<file path="src/rtl/ghr_index_unit_pkg.sv">
// Shared widths, opcode constant and checkpoint entry type for the global-history index unit.
package ghr_index_unit_pkg;

    localparam int PT_IDX_W = 12;
    localparam int GHR_W = 12;
    localparam logic [6:0] BR_OPCODE = 7'b1100011;

    typedef struct packed {
        logic [PT_IDX_W-1:0] idx;
        logic [GHR_W-1:0]    hist;
    } ghr_ckpt_t;

endpackage

</file>
<file path="src/rtl/ghr_ckpt_fifo.sv">
// In-flight branch checkpoint FIFO: DEPTH entries, flush, registered head entry.
module ghr_ckpt_fifo
    import ghr_index_unit_pkg::*;
#(
    parameter int DEPTH = 4
) (
    input  logic      clk,
    input  logic      rst,
    input  logic      push,
    input  logic      pop,
    input  logic      flush,
    input  ghr_ckpt_t din,
    output ghr_ckpt_t head,
    output logic      head_valid,
    output logic      full
);

    localparam int PTR_W = $clog2(DEPTH);
    localparam int CNT_W = PTR_W + 1;

    ghr_ckpt_t        mem [DEPTH];
    logic [PTR_W-1:0] rd_ptr;
    logic [PTR_W-1:0] wr_ptr;
    logic [PTR_W-1:0] rd_next;
    logic [CNT_W-1:0] count;
    logic [CNT_W-1:0] count_next;
    logic             push_ok;
    logic             pop_ok;

    assign head_valid = (count != '0);
    assign full       = (count == CNT_W'(DEPTH));
    assign push_ok    = push & ~full & ~flush;
    assign pop_ok     = pop & head_valid;

    always_comb begin
        rd_next    = pop_ok ? rd_ptr + PTR_W'(1) : rd_ptr;
        count_next = count;
        if (push_ok && !pop_ok)
            count_next = count + CNT_W'(1);
        else if (pop_ok && !push_ok)
            count_next = count - CNT_W'(1);
    end

    always_ff @(posedge clk) begin
        if (push_ok)
            mem[wr_ptr] <= din;
    end

    // Head is re-registered every cycle; a push into the slot becoming head bypasses the array.
    always_ff @(posedge clk or posedge rst) begin
        if (rst) begin
            rd_ptr <= '0;
            wr_ptr <= '0;
            count  <= '0;
            head   <= '0;
        end else if (flush) begin
            rd_ptr <= wr_ptr;
            count  <= '0;
            head   <= '0;
        end else begin
            if (push_ok)
                wr_ptr <= wr_ptr + PTR_W'(1);
            rd_ptr <= rd_next;
            count  <= count_next;
            if (count_next == '0)
                head <= '0;
            else if (push_ok && (rd_next == wr_ptr))
                head <= din;
            else
                head <= mem[rd_next];
        end
    end

endmodule

</file>
<file path="src/rtl/ghr_index_unit.sv">
// Global history tracking, pattern-table index generation and mispredict repair.
// GSHARE_HASH_EN: hash history into addr (gshare); undefined gives bimodal indexing.
module ghr_index_unit
    import ghr_index_unit_pkg::*;
#(
    parameter int IDX_W = PT_IDX_W,
    parameter int HIST_W = GHR_W,
    parameter int DEPTH = 4
) (
    input  logic              clk,
    input  logic              rst,
    input  logic [31:0]       fetch_pc,
    input  logic              fetch_valid,
    input  logic              fetch_is_branch,
    input  logic              predict,
    output logic [IDX_W-1:0]  addr,
    input  logic              resolve_valid,
    input  logic              resolve_taken,
    input  logic              resolve_mispredict,
    output logic [IDX_W-1:0]  past,
    output logic              past_valid,
    output logic              full,
    output logic [HIST_W-1:0] arch_hist,
    output logic              err_underflow
);

    logic [HIST_W-1:0] spec_hist;
    ghr_ckpt_t         ckpt_in;
    ghr_ckpt_t         ckpt_head;
    logic              push;
    logic              pop;
    logic              flush;
    logic              unused_pc;

    `ifdef GSHARE_HASH_EN
    assign addr = fetch_pc[IDX_W+1:2] ^ IDX_W'(spec_hist);
    `else
    assign addr = fetch_pc[IDX_W+1:2];
    `endif

    assign unused_pc = ^{fetch_pc[31:IDX_W+2], fetch_pc[1:0]};

    // A fetch in the same cycle as a mispredict is on the wrong path and is dropped.
    assign push  = fetch_valid & fetch_is_branch & ~full & ~(resolve_valid & resolve_mispredict);
    assign pop   = resolve_valid & past_valid;
    assign flush = pop & resolve_mispredict;

    assign ckpt_in.idx  = addr;
    assign ckpt_in.hist = spec_hist;
    assign past         = ckpt_head.idx;

    ghr_ckpt_fifo #(
        .DEPTH(DEPTH)
    ) u_fifo (
        .clk        (clk),
        .rst        (rst),
        .push       (push),
        .pop        (pop),
        .flush      (flush),
        .din        (ckpt_in),
        .head       (ckpt_head),
        .head_valid (past_valid),
        .full       (full)
    );

    // Repair rebuilds speculative history from the mispredicted branch's checkpoint.
    always_ff @(posedge clk or posedge rst) begin
        if (rst) begin
            spec_hist     <= '0;
            arch_hist     <= '0;
            err_underflow <= 1'b0;
        end else begin
            if (flush)
                spec_hist <= {ckpt_head.hist[HIST_W-2:0], resolve_taken};
            else if (push)
                spec_hist <= {spec_hist[HIST_W-2:0], predict};
            if (pop)
                arch_hist <= {arch_hist[HIST_W-2:0], resolve_taken};
            if (resolve_valid && !past_valid)
                err_underflow <= 1'b1;
        end
    end

endmodule

</file>
<file path="config.mk">
export PLATFORM = asap7
export DESIGN_NAME = ghr_index_unit
export DESIGN_NICKNAME = d
export VERILOG_FILES = /design/src/rtl/ghr_index_unit_pkg.sv /design/src/rtl/ghr_ckpt_fifo.sv /design/src/rtl/ghr_index_unit.sv
export SDC_FILE = /design/constraint.sdc
export NUM_CORES = 1
export LEC_CHECK = 0
export BUFFER_PORTS_ARGS = -buffer_cell BUFx3_ASAP7_75t_R
export CAP_MARGIN = 25
export CORE_MARGIN = 2
export CORE_UTILIZATION = 45
export CORNER = WC
export CTS_CLUSTER_DIAMETER = 5
export DETAILED_ROUTE_END_ITERATION = 8
export GPL_TIMING_DRIVEN = 0
export PLACE_DENSITY = 0.71
export SETUP_SLACK_MARGIN = 10.0
export SLEW_MARGIN = 40
export SYNTH_ARGS = -nofsm -noshare
export SYNTH_HDL_FRONTEND = slang
export SYNTH_HIERARCHICAL = 1
export SYNTH_MINIMUM_KEEP_SIZE = 0
export SYNTH_SLANG_ARGS = --single-unit
export TNS_END_PERCENT = 100
</file>
<file path="constraint.sdc">
# times in ps, capacitances in fF
create_clock -name clk -period 695 [get_ports clk]
set_clock_uncertainty 10 [all_clocks]
set_input_delay 139 -clock clk [delete_from_list [all_inputs] [get_ports clk]]
set_output_delay 139 -clock clk [all_outputs]
set_load 2 [all_outputs]
</file>
# Word level (Yosys, flattened, before mapping)
# Memory sizes are Yosys's and may differ from the RTL's.
# Cells that the tools add are included.
dict set report op_classes {
  n_reduce_logical 11
  n_mux 12
  bitwise_logic 12
  n_addsub 4
  n_eq_ne 2
}
# operator n
set op_table {}
lappend op_table {{$mux 24} 3}
lappend op_table {{$mux 12} 2}
lappend op_table {{$and 1x1->1} 9}
lappend op_table {{$mux 3} 3}
lappend op_table {{$add 2x1->2 const B} 2}
lappend op_table {{$logic_and 1x1->1} 4}
lappend op_table {{$mux 2} 2}
lappend op_table {{$add 3x1->3 const B} 1}
lappend op_table {{$eq 3x3->1 const B} 1}
lappend op_table {{$logic_not 1->1} 3}
lappend op_table {{$logic_not 3->1} 1}
lappend op_table {{$not 1->1} 3}
lappend op_table {{$reduce_bool 3->1} 1}
lappend op_table {{$sub 3x1->3 const B} 1}
lappend op_table {{$eq 2x2->1} 1}
lappend op_table {{$mux 1} 2}
lappend op_table {{$reduce_and 2->1} 1}
lappend op_table {{$reduce_bool 2->1} 1}
dict set report totals {
  ram_bits 96
  wordCells 50
  mem_count 1
  register_bits 55
}
# memory depth word_bits read_ports rd_ports_with_merged_regs wr line
set memory_table {}
lappend memory_table {u_fifo.mem 4 24 1 0 1 ghr_ckpt_fifo.sv:21} ;# ghr_ckpt_t mem [DEPTH];

# Logic depth before layout (Yosys ltp)
# Gate-level depths: netlist (run 1).
dict set report logic_depth {
  depth_word 13
  ltp_mapped 15
}

# Hierarchy
# The synthesis (run 1) kept the hierarchy.
# mod cells_per_inst area_per_inst_um2 seq_area_each_um2 instances
set by_module_without_submodules {}
lappend by_module_without_submodules {ghr_ckpt_fifo 641 85.541 39.745 1}
lappend by_module_without_submodules {ghr_index_unit 151 20.397 9.477 1}

# Least setup slack after synthesis (run 1)
# No wires, ideal clock.
dict set report synth_path {
  kind {flip-flop to flip-flop}
  start {register u_fifo.count[0]}
  end {register u_fifo/head[7] (netlist bit)}
  setup_time_ps 34.0
  setup_slack_ps 47.5
  t_arrival_ps 603.5
  path_buffers 2
  stages_incl_launch_ff 13
  synth_period_minus_slack_ps 647.5
  path_cell_list {DFFASRHQNx1 -> AND3x4 -> INVx4 -> NAND2x1 -> INVx1 -> BUFx2 -> INVx1 -> OR4x1 -> AND3x1 -> OAI21x1 -> BUFx2 -> OA21x2 -> OA21x2}
}
# element line
set synth_lines {}
lappend synth_lines {{start: declaration} ghr_ckpt_fifo.sv:25} ;# logic [CNT_W-1:0] count;
lappend synth_lines {{start signal: assignment} ghr_ckpt_fifo.sv:64} ;# count <= count_next;
lappend synth_lines {{$reduce_bool 3->1 (*)} ghr_ckpt_fifo.sv:30} ;# assign head_valid = (count != '0);
lappend synth_lines {{via past_valid} ghr_index_unit.sv:21} ;# output logic past_valid,
lappend synth_lines {{$and 1x1->1 (*)} ghr_index_unit.sv:45} ;# assign pop = resolve_valid & past_valid;
lappend synth_lines {{via pop} ghr_index_unit.sv:31} ;# logic pop;
lappend synth_lines {{$and 1x1->1} ghr_index_unit.sv:46} ;# assign flush = pop & resolve_mispredict;
lappend synth_lines {{$not 1->1} ghr_ckpt_fifo.sv:32} ;# assign push_ok = push & ~full & ~flush;
lappend synth_lines {{$and 1x1->1} ghr_ckpt_fifo.sv:32}
lappend synth_lines {{$logic_not 1->1} ghr_ckpt_fifo.sv:40} ;# else if (pop_ok && !push_ok)
lappend synth_lines {{$logic_and 1x1->1} ghr_ckpt_fifo.sv:40}
lappend synth_lines {{$mux 3} ghr_ckpt_fifo.sv:40}
lappend synth_lines {{$mux 3} ghr_ckpt_fifo.sv:38} ;# if (push_ok && !pop_ok)
lappend synth_lines {{$logic_not 3->1} ghr_ckpt_fifo.sv:65} ;# if (count_next == '0)
lappend synth_lines {{$mux 24} ghr_ckpt_fifo.sv:65}
lappend synth_lines {{$mux 24 (*)} ghr_ckpt_fifo.sv:56} ;# end else if (flush) begin
lappend synth_lines {{end signal: assignment} ghr_ckpt_fifo.sv:68} ;# head <= din;
lappend synth_lines {{end signal: assignment} ghr_ckpt_fifo.sv:70} ;# head <= mem[rd_next];
lappend synth_lines {{end: declaration} ghr_ckpt_fifo.sv:13} ;# output ghr_ckpt_t head,
# Mark *: on every way through the listed nets, which the timed path passes. The rest lies on a longest branch.
# A chain may end at the register's enable or synchronous reset.

# Final worst setup path (run 1)
dict set report layout_path {
  start {register u_fifo.count[2]}
  end {register u_fifo/head[18] (netlist bit)}
}
# element line
set layout_lines {}
lappend layout_lines {{$reduce_bool 3->1 (*)} ghr_ckpt_fifo.sv:30}
lappend layout_lines {{$and 1x1->1 (*)} ghr_index_unit.sv:45}
lappend layout_lines {{via pop} ghr_index_unit.sv:31}
lappend layout_lines {{$and 1x1->1} ghr_index_unit.sv:46}
lappend layout_lines {{$not 1->1} ghr_ckpt_fifo.sv:32}
lappend layout_lines {{$and 1x1->1} ghr_ckpt_fifo.sv:32}
lappend layout_lines {{$logic_not 1->1} ghr_ckpt_fifo.sv:40}
lappend layout_lines {{$logic_and 1x1->1} ghr_ckpt_fifo.sv:40}
lappend layout_lines {{$mux 3} ghr_ckpt_fifo.sv:40}
lappend layout_lines {{$mux 3} ghr_ckpt_fifo.sv:38}
lappend layout_lines {{$logic_not 3->1} ghr_ckpt_fifo.sv:65}
lappend layout_lines {{$mux 24} ghr_ckpt_fifo.sv:65}
lappend layout_lines {{$mux 24 (*)} ghr_ckpt_fifo.sv:56}
# Marks and branches as above.

==> results.sh, run 1 <==
export IMPL_outcome="finished clean"
export IMPL_fmax_mhz=1540
export IMPL_cp_end_kind="register"
export IMPL_drv_cap=0
export IMPL_hp_class="primary input to async pin"
export IMPL_viasPerCell=6.39
export IMPL_slew_headroom=0.459
export IMPL_initial_core_util=0.470
export IMPL_wl_um=1190
export IMPL_route_detailed_drc=0
export IMPL_cp_start_kind="register"
export IMPL_internal_power_mw=0.394
export IMPL_cts_sinks=80
export IMPL_p_switching_mw=0.212
export IMPL_pwr_share_clk=0.103
export IMPL_fp_dieH_um=15.5
export IMPL_worstPathMaxFanout=9
export IMPL_grt_max_degree=20
export IMPL_drtAntennaViolNets=0
export IMPL_seq_power_share=0.370
export IMPL_ctsHoldBuffers=0
export IMPL_fin_nets=591
export IMPL_area_delta_synth_final_pct=17.6
export IMPL_drive_above_1_share=0.362
export IMPL_p_sw_frac=0.350
export IMPL_cts_tree="done"
export IMPL_required_ps=750
export IMPL_power_density_nw_per_um2=8720
export IMPL_period_needed_ps=651
export IMPL_layout_common_cells="BUFx3 (68), AO21x1 (66), NOR2x1 (54), INVx1 (49), DFFHQNx1 (48)"
export IMPL_fin_crit_sh=0.936
export IMPL_timing_final_ws_setup_ps=44.3
export IMPL_portBuffers=57
export IMPL_crit_arrival_ps=706
export IMPL_grt_overflow=0
export IMPL_cts_htree_levels=3
export IMPL_timing_max_transition_violations_final=0
export IMPL_grt_pass1_wl_um=1900
export IMPL_worst_path_buf_inv=6
export IMPL_synth_avg_cell_area_um2=0.131
export IMPL_leakagePower_nw=786
export IMPL_dr_total_vias=4075
export IMPL_grtUsageTotal=0.0616
export IMPL_finalHoldViolCount=0
export IMPL_grt_pass1_vias=3732
export IMPL_place_ws_ps=7.65
export IMPL_syn_inst=451
export IMPL_clk_pin_slew_worst_paths_ps=38
export IMPL_cpPeakStageDelay_ps=97
export IMPL_netlist_area_um2=59.2
export IMPL_clk_latency_ps=93
export IMPL_wire_per_inst_um=1.87
export IMPL_cts_root_buf="BUFx4"
export IMPL_setup_viol_count_final=0
export IMPL_critPathKind="register to register"
export IMPL_stdcell_count=638
export IMPL_yosys_warnings=33
export IMPL_core_area_um2=126
export IMPL_dpl_hpwl_um=855
export IMPL_io_pins=79
export IMPL_cts_max_path_buffers=2
export IMPL_die_area_um2=239
export IMPL_cts_made_buffers=9
export IMPL_antenna_cells=0
export IMPL_crit_chain="BUFx4f -> AND3x4 -> INVx4 -> NAND2x1 -> INVx1 -> BUFx3 -> INVx1 -> OR4x1 -> AND3x1 -> OAI21x1 -> BUFx3 -> OA21x2 -> OA21x2"
export IMPL_tns_ps=0
export IMPL_place_inst=620
export IMPL_drtIter0Drc=75
export IMPL_rsz0062_at_grt="false"
export IMPL_comb_power_share=0.527
export IMPL_cpLargestDelayFamily="buffers and inverters"
export IMPL_worst_pin_slew_ps=173
export IMPL_dr_pass1_iters=3
export IMPL_place_congestion=0.554
export IMPL_crit_path_top_delay_cell="DFFASRHQNx1"
export IMPL_p_total_mw=0.607
export IMPL_row_count=41
export IMPL_layout_commonest_cell="BUFx3"
export IMPL_vdd_drop_max_v=0.00259
export IMPL_die_width_um=15.5
[flip-flops by register name (all words and copies together) (netlist names)]
| name | flops |
|---|---|
| u_fifo/rd_ptr | 2 |
| u_fifo/count | 3 |
| u_fifo/mem | 48 |
| u_fifo/wr_ptr | 2 |
| u_fifo/head | 12 |
| arch_hist | 12 |
| err_underflow | 1 |
[worst reg2reg max path, stage delays in order (launching register included)]
cell and delay, ps:
DFFASRHQNx1 97, BUFx4f 44, AND3x4 45, INVx4 26
NAND2x1 36, INVx1 28, BUFx3 44, INVx1 27
OR4x1 81, AND3x1 39, OAI21x1 30, BUFx3 48
OA21x2 38, OA21x2 33
[layout make-up]
type	count	area, µm²
Fill cell	701	56.5
Sequential cell	80	26.1
Multi-Input combinational cell	255	24.9
Buffer	62	5.80
Timing Repair Buffer	59	5.13
Tap cell	82	2.39
Inverter	52	2.38
Tie cell	32	1.40
Clock buffer	12	1.18
Clock inverter	4	0.350
[metrics by stage]
stage / instance area (µm²) / utilization / hold slack, ps
global route: 69.6 / 0.552 / 61.5
finish: 69.6 / 0.552 / 63.2
detailed placement: 67.9 / 0.539 / 90.1
global placement: 67.9 / 0.539 / 89.1
floorplan: 60.6 / - / 90.4
CTS: 69.5 / 0.551 / 61.7
[repair_timing]
item | 4_1_cts | 5_1_grt
setup buffers | 1 | 1
setup endpoints to repair | 10 | 12
gates resized for setup | 0 | 2
pin swaps | 0 | 1
[layer usage]
layer  GRT usage  wire length (µm)  vias to the layer above
M4        0.0172               103                       49
M6             0                 0                        0
M3         0.119               562                      221
M1             -                 -                     1593
M5        0.0238                48                        0
M2         0.141               478                     2212
M7             0                 0                        -
[final timing paths]
path	from	endpoint	slack, ps	cells after the start
worst max register to register	u_fifo/count[2]	u_fifo/head[18]	44	13
worst min-delay path	rst	u_fifo/head[12]	63	2
worst min register to register	err_underflow	err_underflow	89	2
worst max-delay path	u_fifo/count[2]	u_fifo/head[18]	44	13
min in group clk	resolve_valid	err_underflow	69	2
max in group asynchronous	rst	arch_hist[1]	559	2
[power by group through the flow]
stage / Clock (mW) / Sequential (mW) / Combinational, mW
after detailed placement: 0 / 0.230 / 0.318
final: 0.0624 / 0.225 / 0.320
after floorplan: 0 / 0.226 / 0.267
after global placement: 0 / 0.229 / 0.315
after global routing: 0.0665 / 0.228 / 0.337
after CTS: 0.0631 / 0.225 / 0.320
Note: power is estimated with default switching activity, not from simulation.
==> run 2, diff against run 1 <==
--- a/config.mk
+++ b/config.mk
@@ -7,6 +7,7 @@
 export LEC_CHECK = 0
 export BUFFER_PORTS_ARGS = -buffer_cell BUFx3_ASAP7_75t_R
 export CAP_MARGIN = 25
+export CORE_ASPECT_RATIO = 1.75
 export CORE_MARGIN = 2
 export CORE_UTILIZATION = 45
 export CORNER = WC
==> run 2 against run 1 <==
Against the previous run:
- total power increased by 2.8%
- fmax shrank 1.4%
- via count decreased by 2.7%
- global-route usage shrank 0.082 points
- wire length down 0.75%
- first-iteration DRC count rose by 63%
- critical path depth stayed put
- sequential cell count unchanged
==> results.sh, run 2 (synthesized netlist as in run 1, its figures left out) <==
export IMPL_finalHoldViolCount=0
export IMPL_portBuffers=57
export IMPL_period_needed_ps=660
export IMPL_drtIter0Drc=122
export IMPL_layout_common_cells="BUFx3 (67), AO21x1 (66), NOR2x1 (54), INVx1 (49), DFFHQNx1 (48)"
export IMPL_setup_viol_count_final=0
export IMPL_worst_path_buf_inv=6
export IMPL_critPathKind="register to register"
export IMPL_drive_above_1_share=0.360
export IMPL_place_inst=648
export IMPL_fp_dieH_um=19.2
export IMPL_stdcell_count=665
export IMPL_cp_end_kind="register"
export IMPL_grt_pass1_wl_um=1910
export IMPL_slew_headroom=0.480
export IMPL_final_core_util=0.557
export IMPL_cts_sinks=80
export IMPL_clk_latency_ps=94
export IMPL_use_m4=0.0155
export IMPL_clk_pin_slew_worst_paths_ps=40
export IMPL_timing_max_transition_violations_final=0
export IMPL_route_detailed_drc=0
export IMPL_die_width_um=12.7
export IMPL_gr_usage_m2=0.116
export IMPL_grt_overflow=0
export IMPL_reg2reg_slack_ps=35
export IMPL_cts_made_buffers=9
export IMPL_vdd_drop_max_v=0.00238
export IMPL_top_usage_layer="M3"
export IMPL_wire_per_inst_um=1.78
export IMPL_die_area_um2=243
export IMPL_rsz0062_at_grt="false"
export IMPL_grt_max_degree=20
export IMPL_cts_root_buf="BUFx4"
export IMPL_required_ps=749
export IMPL_biggestRegsByFlops="u_fifo/mem (48), arch_hist (12), u_fifo/head (12)"
export IMPL_tns_ps=0
export IMPL_crit_path_top_delay_cell="DFFASRHQNx1"
export IMPL_finalHoldWorstSlack_ps=55.3
export IMPL_cts_tree="done"
export IMPL_area_delta_synth_final_pct=19.8
export IMPL_largest_register="u_fifo/mem"
export IMPL_crit_arrival_ps=715
export IMPL_drv_cap=0
export IMPL_largest_register_ffs=48
export IMPL_core_area_um2=128
export IMPL_cts_htree_levels=3
export IMPL_dr_pass1_iters=3
export IMPL_worstPathMaxFanout=9
export IMPL_cp_start_kind="register"
export IMPL_crit_chain="BUFx4f -> AND3x4 -> INVx4 -> NAND2x1 -> INVx1 -> BUFx3 -> INVx1 -> OR4x1 -> AND3x1 -> OAI21x1 -> BUFx3 -> OA21x2 -> OA21x2"
export IMPL_cts_max_path_buffers=2
export IMPL_fin_nets=590
export IMPL_power_density_nw_per_um2=8790
export IMPL_viasPerCell=5.97
export IMPL_drtAntennaViolNets=0
export IMPL_reg2reg_from="u_fifo/count[2]"
export IMPL_worst_pin_slew_ps=166
export IMPL_dpl_hpwl_um=912
export IMPL_hp_class="primary input to async pin"
export IMPL_row_count=55
export IMPL_layout_commonest_cell="BUFx3"
export IMPL_leakagePower_nw=799
export IMPL_wl_um=1190
export IMPL_groute_layer_m3_usage=0.135
export IMPL_dr_total_vias=3967
export IMPL_initial_core_util=0.465
export IMPL_r2r_end="u_fifo/head[17]"
export IMPL_fmax_mhz=1510
export IMPL_fin_crit_sh=0.950
export IMPL_reg2reg_depth=13
export IMPL_grtUsageTotal=0.0608
export IMPL_cpLargestDelayFamily="buffers and inverters"
export IMPL_place_congestion=0.534
export IMPL_io_pins=79
export IMPL_outcome="finished clean"
export IMPL_cpPeakStageDelay_ps=95
export IMPL_grt_pass1_vias=3800
export IMPL_antenna_cells=0
==> run 2: cell types whose count changed in the layout (fill, tap and decap cells not counted) <==
| cell | before | now |
|---|---|---|
| BUFx3 | 68 | 67 |
| INVx6 | 0 | 1 |
| BUFx2 | 44 | 43 |
| BUFx24 | 0 | 1 |
| INVx3 | 2 | 1 |
| INVx5 | 2 | 0 |
| BUFx10 | 0 | 2 |
==> run 2: timing repair <==
action / CTS / global route
hold buffers: 0 / 0
endpoints found under the setup margin: 8 / 10
gates resized for setup: 0 / 1
setup buffers: 1 / 0
==> run 2: through the flow <==
step / total power, mW / setup WS (ps) / area, µm²
finish: 0.624 / 34.9 / 71.0
detailed placement: 0.548 / 7.02 / 68.8
global placement: 0.545 / 12.7 / 68.7
CTS: 0.627 / 24.3 / 71.0
global route: 0.648 / 11.3 / 71.0
floorplan: 0.494 / 62.0 / 60.6
==> run 2: where the power goes <==
part,total (mW),leakage [nW],switching [mW],internal [mW]
combinational,0.319,533,0.142,0.177
sequential,0.225,227,0.0329,0.192
clock,0.0800,39.3,0.0366,0.0434
total,0.624,799,0.211,0.412
==> run 2: how the worst max path moves through the flow <==
stage | startpoint | depth (start not counted) | slack [ps] | endpoint
global placement | u_fifo/count[0] | 12 | 13 | u_fifo/head[17]
finish | u_fifo/count[2] | 13 | 35 | u_fifo/head[17]
global route | u_fifo/count[2] | 13 | 11 | u_fifo/head[21]
floorplan | u_fifo/count[0] | 12 | 62 | u_fifo/head[16]
CTS | u_fifo/count[2] | 13 | 24 | u_fifo/head[17]
detailed placement | u_fifo/count[0] | 12 | 7 | u_fifo/head[21]
==> run 2: layout make-up <==
type / count / area [µm²]
Sequential cell: 80 / 26.1
Multi-Input combinational cell: 255 / 24.9
Tie cell: 32 / 1.40
Clock buffer: 14 / 1.95
Fill cell: 705 / 56.5
Buffer: 62 / 5.79
Inverter: 52 / 2.38
Clock inverter: 2 / 0.190
Tap cell: 110 / 3.21
Timing Repair Buffer: 58 / 5.06
==> run 2: worst reg2reg max path, delay by kind of cell, from the launching register on <==
kind,cells,stage delay (ps)
buf+inv,6,217
flops,1,95
compound gates,3,104
simple gates,4,207
==> run 2: metal layers <==
metal,share of wire,vias to the layer above,routed length (µm)
M4,0.064,46,76
M7,0,-,0
M6,0,0,0
M5,0.051,0,60
M2,0.35,2143,411
M1,-,1590,-
M3,0.54,188,637
==> run 3, diff against run 2 <==
--- a/config.mk
+++ b/config.mk
@@ -8,7 +8,7 @@
 export BUFFER_PORTS_ARGS = -buffer_cell BUFx3_ASAP7_75t_R
 export CAP_MARGIN = 25
 export CORE_ASPECT_RATIO = 1.75
-export CORE_MARGIN = 2
+export CORE_MARGIN = 1
 export CORE_UTILIZATION = 45
 export CORNER = WC
 export CTS_CLUSTER_DIAMETER = 5
==> run 3 against run 2 <==
Against the previous run:
- core utilization decreased by 0.65 points
- clock power decreased by 20%
- via count decreased by 0.48%
- clock-buffer cell count decreased by 2
- first-iteration DRC count decreased by 25%
- design area decreased by 0.55%
- worst hold slack improved by 3.5 ps
- combinational power about the same
- sequential share of layout area increased by 0.21 points
- fmax increased by 0.33%
- critical path type unchanged
- critical endpoint unchanged
- largest power group unchanged
==> results.sh, run 3 (synthesized netlist as in run 1, its figures left out) <==
export IMPL_die_area_um2=183
export IMPL_layout_common_cells="BUFx3 (67), AO21x1 (66), NOR2x1 (54), INVx1 (49), DFFHQNx1 (48)"
export IMPL_p_switching_mw=0.211
export IMPL_dpl_hpwl_um=858
export IMPL_antenna_cells=0
export IMPL_cpPeakStageDelay_ps=95
export IMPL_leakagePower_nw=791
export IMPL_core_area_um2=128
export IMPL_drive_above_1_share=0.362
export IMPL_io_pins=79
export IMPL_reg2reg_slack_ps=37
export IMPL_grt_overflow=0
export IMPL_timing_max_transition_violations_final=0
export IMPL_drtIter0Drc=91
export IMPL_critPathKind="register to register"
export IMPL_slew_headroom=0.475
export IMPL_viasPerCell=5.93
export IMPL_clk_pin_slew_worst_paths_ps=37
export IMPL_cpLargestDelayFamily="buffers and inverters"
export IMPL_dr_pass1_iters=2
export IMPL_grt_pass1_wl_um=1830
export IMPL_row_count=55
export IMPL_comb_power_share=0.525
export IMPL_cts_max_path_buffers=2
export IMPL_cts_htree_levels=3
export IMPL_fmax_mhz=1520
export IMPL_stdcell_count=666
export IMPL_cts_tree="done"
export IMPL_layout_commonest_cell="BUFx3"
export IMPL_cts_sinks=80
export IMPL_largest_register="u_fifo/mem"
export IMPL_power_density_nw_per_um2=8620
export IMPL_crit_chain="BUFx4f -> AND3x4 -> INVx4 -> NAND2x1 -> INVx1 -> BUFx3 -> INVx1 -> OR4x1 -> AND3x1 -> OAI21x1 -> BUFx3 -> OA21x2 -> OA21x2"
export IMPL_setup_viol_count_final=0
export IMPL_p_sw_frac=0.347
export IMPL_hp_class="primary input to async pin"
export IMPL_worst_pin_slew_ps=168
export IMPL_period_needed_ps=658
export IMPL_cts_root_buf="BUFx4"
export IMPL_grtUsageTotal=0.0791
export IMPL_required_ps=750
export IMPL_dr_total_vias=3948
export IMPL_die_width_um=10.7
export IMPL_fp_dieH_um=17.2
export IMPL_wl_um=1140
export IMPL_finalHoldViolCount=0
export IMPL_rsz0062_at_grt="false"
export IMPL_crit_arrival_ps=712
export IMPL_largest_register_ffs=48
export IMPL_cp_start_kind="register"
export IMPL_fin_crit_sh=0.947
export IMPL_ctsHoldBuffers=0
export IMPL_cts_made_buffers=9
export IMPL_tns_ps=0
export IMPL_place_inst=648
export IMPL_internal_power_mw=0.396
export IMPL_route_detailed_drc=0
export IMPL_fillers=726
export IMPL_reg2reg_from="u_fifo/count[2]"
export IMPL_p_total_mw=0.609
export IMPL_seq_power_share=0.369
export IMPL_drtAntennaViolNets=0
export IMPL_portBuffers=57
export IMPL_cp_end_kind="register"
export IMPL_drv_cap=0
export IMPL_grt_pass1_vias=3885
export IMPL_reg2reg_depth=13
export IMPL_pwr_share_clk=0.105
export IMPL_fin_nets=591
export IMPL_worst_path_buf_inv=6
export IMPL_vdd_drop_max_v=0.00220
export IMPL_biggestRegsByFlops="u_fifo/mem (48), arch_hist (12), u_fifo/head (12)"
export IMPL_area_delta_synth_final_pct=19.2
export IMPL_grt_max_degree=20
export IMPL_outcome="finished clean"
export IMPL_wire_per_inst_um=1.71
export IMPL_r2r_end="u_fifo/head[17]"
export IMPL_initial_core_util=0.462
export IMPL_place_congestion=0.515
export IMPL_crit_path_top_delay_cell="DFFASRHQNx1"
export IMPL_clk_latency_ps=93
export IMPL_worstPathMaxFanout=9
==> run 3: final cells by class <==
class                      count  area [µm²]  area share
clock inverter                 4       0.335     0.00475
timing repair buffer          59        5.21      0.0737
clock buffer                  12        1.27      0.0180
tap                          110        3.21      0.0454
tie                           32        1.40      0.0198
multi-input combinational    255        24.9       0.353
sequential                    80        26.1       0.370
inverter                      52        2.38      0.0337
buffer                        62        5.79      0.0820
==> run 3: stage by stage <==
stage	cell area, µm²	utilization	hold WS, ps	setup WS (ps)
after floorplan	60.6	-	90.4	62.0
after global placement	68.7	0.536	88.8	12.6
after detailed placement	68.8	0.536	89.4	5.24
after CTS	70.4	0.549	58.9	18.7
after global routing	70.6	0.550	54.3	8.38
final	70.6	0.550	58.8	37.1
==> run 3: worst max-delay path by stage <==
stage	start	endpoint	slack, ps	depth (start not counted)
2_1_floorplan	u_fifo/count[0]	u_fifo/head[16]	62	12
3_3_place_gp	u_fifo/count[0]	u_fifo/head[17]	13	12
3_5_place_dp	u_fifo/count[0]	u_fifo/head[17]	5	12
4_1_cts	u_fifo/count[2]	u_fifo/head[17]	19	13
5_1_grt	u_fifo/count[2]	u_fifo/head[17]	8	13
6_report	u_fifo/count[2]	u_fifo/head[17]	37	13
==> run 3: power groups by stage <==
stage	Clock [mW]	Sequential (mW)	Combinational, mW
floorplan	0	0.226	0.267
global placement	0	0.229	0.315
detailed placement	0	0.230	0.317
CTS	0.0647	0.225	0.320
global route	0.0680	0.227	0.335
finish	0.0640	0.225	0.320
==> run 3: worst register-to-register path, stage by stage (launching register included) <==
cell and delay, ps:
DFFASRHQNx1 95, BUFx4f 43, AND3x4 45, INVx4 25, NAND2x1 36, INVx1 28
BUFx3 45, INVx1 27, OR4x1 81, AND3x1 39, OAI21x1 32, BUFx3 52
OA21x2 41, OA21x2 34
==> run 3: repair_timing <==
item / CTS / global route
pin swaps: 0 / 1
endpoints found under the setup margin: 8 / 12
setup buffers: 1 / 1
gates resized for setup: 0 / 1
==> run 3: metal layers <==
metal / GRT usage / routed length, µm
M7: 0 / 0
M6: 0 / 0
M5: 0.0279 / 38
M4: 0.0209 / 74
M3: 0.181 / 635
M2: 0.151 / 386
